===== src/rtl/spx_fifo_ctrl.sv =====
// ---------------------------------------------------------------------------
// spx_fifo_ctrl
// Turns one single-port synchronous RAM (one access per clock) into a FIFO
// with independent write and read handshakes. Reads own the RAM port first.
// A 2-entry write buffer holds accepted writes until a cycle is free to
// commit them. Read data comes straight from the RAM's output register.
// ---------------------------------------------------------------------------
module spx_fifo_ctrl #(
    parameter int ADDRBIT = 11,
    parameter int DEPTH   = 1536,
    parameter int WIDTH   = 32
) (
    input  logic               clk,
    input  logic               rst,
    input  logic               wr_en,
    input  logic [WIDTH-1:0]   wr_data,
    output logic               wr_rdy,
    input  logic               rd_en,
    output logic               rd_rdy,
    output logic [WIDTH-1:0]   rd_data,
    output logic               rd_vld,
    output logic [ADDRBIT:0]   level,
    output logic               wr_err,
    output logic               rd_err,
    output logic [ADDRBIT-1:0] ram_a,
    output logic               ram_we,
    output logic [WIDTH-1:0]   ram_di,
    input  logic [WIDTH-1:0]   ram_do
);

    // Occupancy compares are done at ADDRBIT+1 bits so DEPTH == 2^ADDRBIT fits.
    localparam logic [ADDRBIT:0]   DEPTH_L  = (ADDRBIT + 1)'(DEPTH);
    localparam logic [ADDRBIT-1:0] LAST_PTR = ADDRBIT'(DEPTH - 1);

    // What the single RAM port does this cycle.
    typedef enum logic [1:0] {
        OP_IDLE,
        OP_READ,
        OP_DRAIN
    } port_op_e;

    // Registered state
    logic [ADDRBIT-1:0] r_wptr;
    logic [ADDRBIT-1:0] r_rptr;
    logic [ADDRBIT:0]   r_cnt;      // committed RAM entries
    logic [1:0]         r_wb;       // write-buffer fill, 0..2
    logic [WIDTH-1:0]   r_wbuf [0:1];
    logic               r_rd_vld;
    logic               r_wr_err;
    logic               r_rd_err;

    // Combinational decode
    logic [ADDRBIT:0]   w_level;
    logic               w_wb_room;
    logic               w_wr_rdy;
    logic               w_rd_rdy;
    logic               w_push;
    logic               w_drain;
    logic               w_tail;
    logic [1:0]         w_wb_next;
    port_op_e           w_op;

    // Pointers wrap at DEPTH-1, which need not be a power of two.
    function automatic logic [ADDRBIT-1:0] next_ptr(input logic [ADDRBIT-1:0] p);
        return (p == LAST_PTR) ? '0 : p + 1'b1;
    endfunction

    assign w_level   = r_cnt + (ADDRBIT + 1)'(r_wb);
    assign w_wb_room = (r_wb != 2'd2);
    assign w_wr_rdy  = !rst && (w_level < DEPTH_L) && w_wb_room;
    // Reads stall while the buffer is full so the drain gets the port.
    assign w_rd_rdy  = !rst && (r_cnt != '0) && w_wb_room;

    assign w_push    = wr_en && w_wr_rdy;
    assign w_drain   = (w_op == OP_DRAIN);
    // After a pop the tail slot moves down by one.
    assign w_tail    = (r_wb == 2'd1) && !w_drain;
    assign w_wb_next = r_wb + {1'b0, w_push} - {1'b0, w_drain};

    // Port arbitration: accepted read first, then buffer drain, else idle read.
    always_comb begin
        // NOTE: every output of this block gets a default first so no path
        // leaves a signal unassigned, which would infer a latch.
        w_op   = OP_IDLE;
        ram_we = 1'b0;
        ram_a  = r_rptr;
        ram_di = r_wbuf[0];
        if (rd_en && w_rd_rdy) begin
            w_op = OP_READ;
        end else if (!rst && (r_wb != 2'd0)) begin
            w_op   = OP_DRAIN;
            ram_we = 1'b1;
            ram_a  = r_wptr;
        end
    end

    // Pointers, counts and status pulses with synchronous reset.
    always_ff @(posedge clk) begin
        // NOTE: state is updated with non-blocking assignments so every
        // register samples the pre-edge values regardless of statement order.
        if (rst) begin
            r_wptr   <= '0;
            r_rptr   <= '0;
            r_cnt    <= '0;
            r_wb     <= '0;
            r_rd_vld <= 1'b0;
            r_wr_err <= 1'b0;
            r_rd_err <= 1'b0;
        end else begin
            r_rd_vld <= (w_op == OP_READ);
            r_wr_err <= wr_en && !w_wr_rdy;
            r_rd_err <= rd_en && !w_rd_rdy;
            r_wb     <= w_wb_next;
            case (w_op)
                OP_READ: begin
                    r_rptr <= next_ptr(r_rptr);
                    r_cnt  <= r_cnt - 1'b1;
                end
                OP_DRAIN: begin
                    r_wptr <= next_ptr(r_wptr);
                    r_cnt  <= r_cnt + 1'b1;
                end
                default: ;
            endcase
        end
    end

    // Write-buffer payload: shift on pop, then store the new word at the tail.
    always_ff @(posedge clk) begin
        // NOTE: the payload slots carry no reset; r_wb alone says which are
        // meaningful, so clearing data would only add reset fan-out.
        if (w_drain) begin
            r_wbuf[0] <= r_wbuf[1];
        end
        if (w_push) begin
            r_wbuf[w_tail] <= wr_data;
        end
    end

    assign wr_rdy  = w_wr_rdy;
    assign rd_rdy  = w_rd_rdy;
    assign level   = w_level;
    assign rd_vld  = r_rd_vld;
    assign rd_data = ram_do;
    assign wr_err  = r_wr_err;
    assign rd_err  = r_rd_err;

endmodule

===== config.mk =====
export PLATFORM = asap7
export DESIGN_NAME = spx_fifo_ctrl
export DESIGN_NICKNAME = d
export VERILOG_FILES = /design/src/rtl/spx_fifo_ctrl.sv
export SDC_FILE = /design/constraint.sdc
export NUM_CORES = 1
export LEC_CHECK = 0
export ABC_AREA = 1
export ABC_CLOCK_PERIOD_IN_PS = 408
export BUFFER_PORTS_ARGS = -buffer_cell BUFx2_ASAP7_75t_R
export CORE_MARGIN = 1
export CORE_UTILIZATION = 49
export CORNER = TC
export CTS_CLUSTER_SIZE = 10
export DETAILED_ROUTE_END_ITERATION = 10
export PLACE_DENSITY_LB_ADDON = 0.1
export SLEW_MARGIN = 40
export SYNTH_ARGS = -nofsm -noshare
export SYNTH_HDL_FRONTEND = slang
export SYNTH_SLANG_ARGS = --single-unit

===== constraint.sdc =====
# times in ps, capacitances in fF
create_clock -name clk -period 408 [get_ports clk]
set_input_delay 81.6 -clock clk [delete_from_list [all_inputs] [get_ports clk]]
set_output_delay 81.6 -clock clk [all_outputs]
set_load 5 [all_outputs]

==> impl_metrics.tcl <==
set metrics [dict create \
    grt_pass1_wl_mm 2.67 \
    cts_num_sinks 103 \
    yosys.area.top_type "DFFHQNx1" \
    grt_pass1_vias 5708 \
    path_clk_slew_ps 34 \
    dieArea_um2 219 \
    core-area_um2 162 \
    ant_nets 0 \
    n_fill_cell 873 \
    std_cell_rows 47 \
    hp-class "input pin to flip-flop" \
    grt_use_total_pct 9.66 \
    critPathSlowestCell "DFFHQNx1" \
    worstMarginPinSlew_ps 69.8 \
    hold_buffers 0 \
    fmax_ghz 2.07 \
    arrival_ps 401 \
    crit_path_end_kind "output port" \
    power_w 0.00191 \
    hp-start "wr_data[16]" \
    pwr-share-seq_pct 30.0 \
    antenna_cells 0 \
    p_sw_share_pct 40.7 \
    crit_path_start "r_wb[0]" \
    synth_seq_cells 103 \
    synth_cell_types 31 \
    rsz0062_at_grt "yes" \
    synth.top_cell.area_share_pct 37.5 \
    violations "negative setup slack" \
    drt-initial-drc-count 62 \
    grt_overflow 0 \
    path_buf_inv 2 \
    grt_max_degree 34 \
    syn-num-nets 721 \
    status "complete, but fails checks" \
    cts_buffers 9 \
    clkLatencyLatePin_ps 68 \
    finalMaxSlewViolations 0 \
    io_pins 161 \
    critPathLaunchType "flip-flop" \
    avgSynthCellArea_um2 0.123 \
    synth_area_um2 80.1 \
    maxCapViolCount 0 \
    setup_viol 84 \
    cts_tree "built" \
    drive_above_1_share_pct 39.2 \
    p_switching_w 0.000777 \
    crit_family "simple AND/OR/NAND/NOR gates" \
    dpl.hpwl_mm 1.21 \
    worst_slack_ps -74.2 \
    fp.dieH_um 14.8 \
    worstReg2RegStart "r_wb[0]" \
    tns_ps -1969 \
    power.density_nw_per_um2 19200 \
    post_drt_wl_per_cell_um 1.95 \
    final_cells 872 \
    p_int_w 0.00113 \
    max-vdd-ir-drop_mv 4.54 \
    relSlewSlack_pct 78.2 \
    path_cells "NOR2x1 > FAx1 > NOR2x2 > AND2x4 > NAND2x2 > NOR2x2 > NAND2x2 > NOR2x2 > XOR2x2 > NAND2x2 > NAND2x2 > INVx2 > BUFx6f" \
    clk_path_buf_depth 2 \
    ctsRootBufferMaster "BUFx4" \
    drc 0 \
    crit_type "flip-flop to output port" \
    cp_max_fo 2 \
    layout.nets 843 \
    wl_mm 1.70 \
    ys_warn_count 1 \
    syn2layout_area_growth_pct 24.1 \
    die_x_um 14.8 \
    final_hold_viol_count 0 \
    drtPass1Iterations 3 \
    final_common_cell "INVx1" \
    required_ps 326 \
    finalCriticalPeriod_ps 482 \
    viasPerCell 6.67 \
    synth_seq_area_share_pct 37.5 \
    synth.area.top_cells "DFFHQNx1 37%, AO21x1 6.7%, INVx1 6.5%, OAI21x1 6.3%, AOI22x1 6.0%" \
    timing.final.crit_share_pct 118 \
    combPwrFrac_pct 58.2 \
    num_vias 5818 \
    io_buffers 96 \
    synth_cells 651 \
    worst_clock_skew_ps 4.66 \
    dp.cells 827 \
    htreeDepth 3 \
    p_leak_nw 98.8 \
    pwr-share-clk_pct 11.8 \
    cpPeakStageDelay_ps 62 \
    dp_worst_setup_slack_ps -15.5 \
    gp_congestion 0.531 \
    start_util_pct 49.5 \
    path_common_cell "NAND2x2" \
    layout_common_cells "114 x INVx1, 101 x DFFHQNx1, 75 x BUFx2" \
]
-- area by class of cell --
class / instances / area, um2 / share of cell area, %
tap: 94 / 2.74 / 2.76
clock inverter: 2 / 0.452 / 0.455
timing repair buffer: 175 / 17.7 / 17.8
multi-input combinational: 362 / 40.6 / 40.8
sequential: 103 / 30.1 / 30.2
clock buffer: 14 / 2.32 / 2.33
inverter: 122 / 5.53 / 5.56
-- routing by layer --
metal  GRT usage (%)  up-vias  routed length, um
M4              2.97      107                158
M3              20.2      279                848
M2              20.1     3120                620
M7                 0        -                  0
M5              3.52       12                 67
M1                 -     2300                  -
M6             0.210        0                  2
-- what timing repair did --
action | 4_1_cts | 5_1_grt
gates cloned | 7 | 0
setup buffers | 15 | 19
pin swaps | 59 | 31
resized for setup | 87 | 31
setup endpoints to repair | 86 | 96
-- final timing paths --
kind | endpoint | slack, ps | cells after the start
setup / recovery | wr_rdy | -74 | 13
hold reg to reg | r_wbuf[0][9] | 51 | 1
setup reg to reg | r_wbuf[0][2] | -28 | 16
hold / removal | r_wbuf[0][16] | 30 | 3
-- power groups by stage --
| stage | Combinational (W) | Sequential [W] | Clock, W |
|---|---|---|---|
| 2_1_floorplan | 0.000823 | 0.000587 | 0 |
| 3_3_place_gp | 0.000986 | 0.000587 | 0 |
| 3_5_place_dp | 0.000993 | 0.000588 | 0 |
| 4_1_cts | 0.00109 | 0.000573 | 0.000227 |
| 5_1_grt | 0.00116 | 0.000580 | 0.000236 |
| 6_report | 0.00111 | 0.000573 | 0.000225 |
-- flip-flops by register name, summed over array words and instances (netlist names) --
name	flops
rd_err	1
r_cnt	12
r_rptr	11
wr_err	1
r_wb	2
rd_vld	1
r_wptr	11
r_wbuf	64
-- tightest hold or removal path, cell delays in order --
cell and delay, ps:
BUFx2 17, AOI22x1 11, OAI21x1 8
-- kinds of logic after synthesis --
logic type,count (synthesis),share of synthesized area (%)
compound gates,178,24.4
fa+ha+maj,2,0.510
xor+xnor,28,5.61
flops,103,37.5
simple gates,154,18.4
buf+inv,186,13.6
-- metrics by stage --
stage	instance area [um2]	util, %	hold WS, ps
6_report	99.4	61.5	29.6
5_1_grt	99.4	61.5	26.4
4_1_cts	98.3	60.8	28.5
3_5_place_dp	89.9	55.6	51.8
3_3_place_gp	89.9	55.6	51.4
2_1_floorplan	80.3	-	50.2
-- cell usage after synthesis --
library cell	number
AND2x2	11
AOI22x1	33
OR2x2	2
OR4x1	2
BUFx3	6
NAND3x1	2
AOI21x1	10
BUFx6f	3
DFFHQNx1	103
AND3x1	52
OAI22x1	1
AND2x4	1
BUFx2	52
NAND3x2	1
AND4x1	1
INVx2	3
NOR3x1	2
AO21x1	61
NAND2x1	25
OR5x1	4
FAx1	2
NAND2x2	4
NOR2x2	5
OA211x2	1
BUFx12f	3
XOR2x2	28
OA21x2	29
NOR2x1	38
INVx1	119
OAI21x1	43
OR3x1	4
Note: power is estimated with default switching activity, not from simulation.
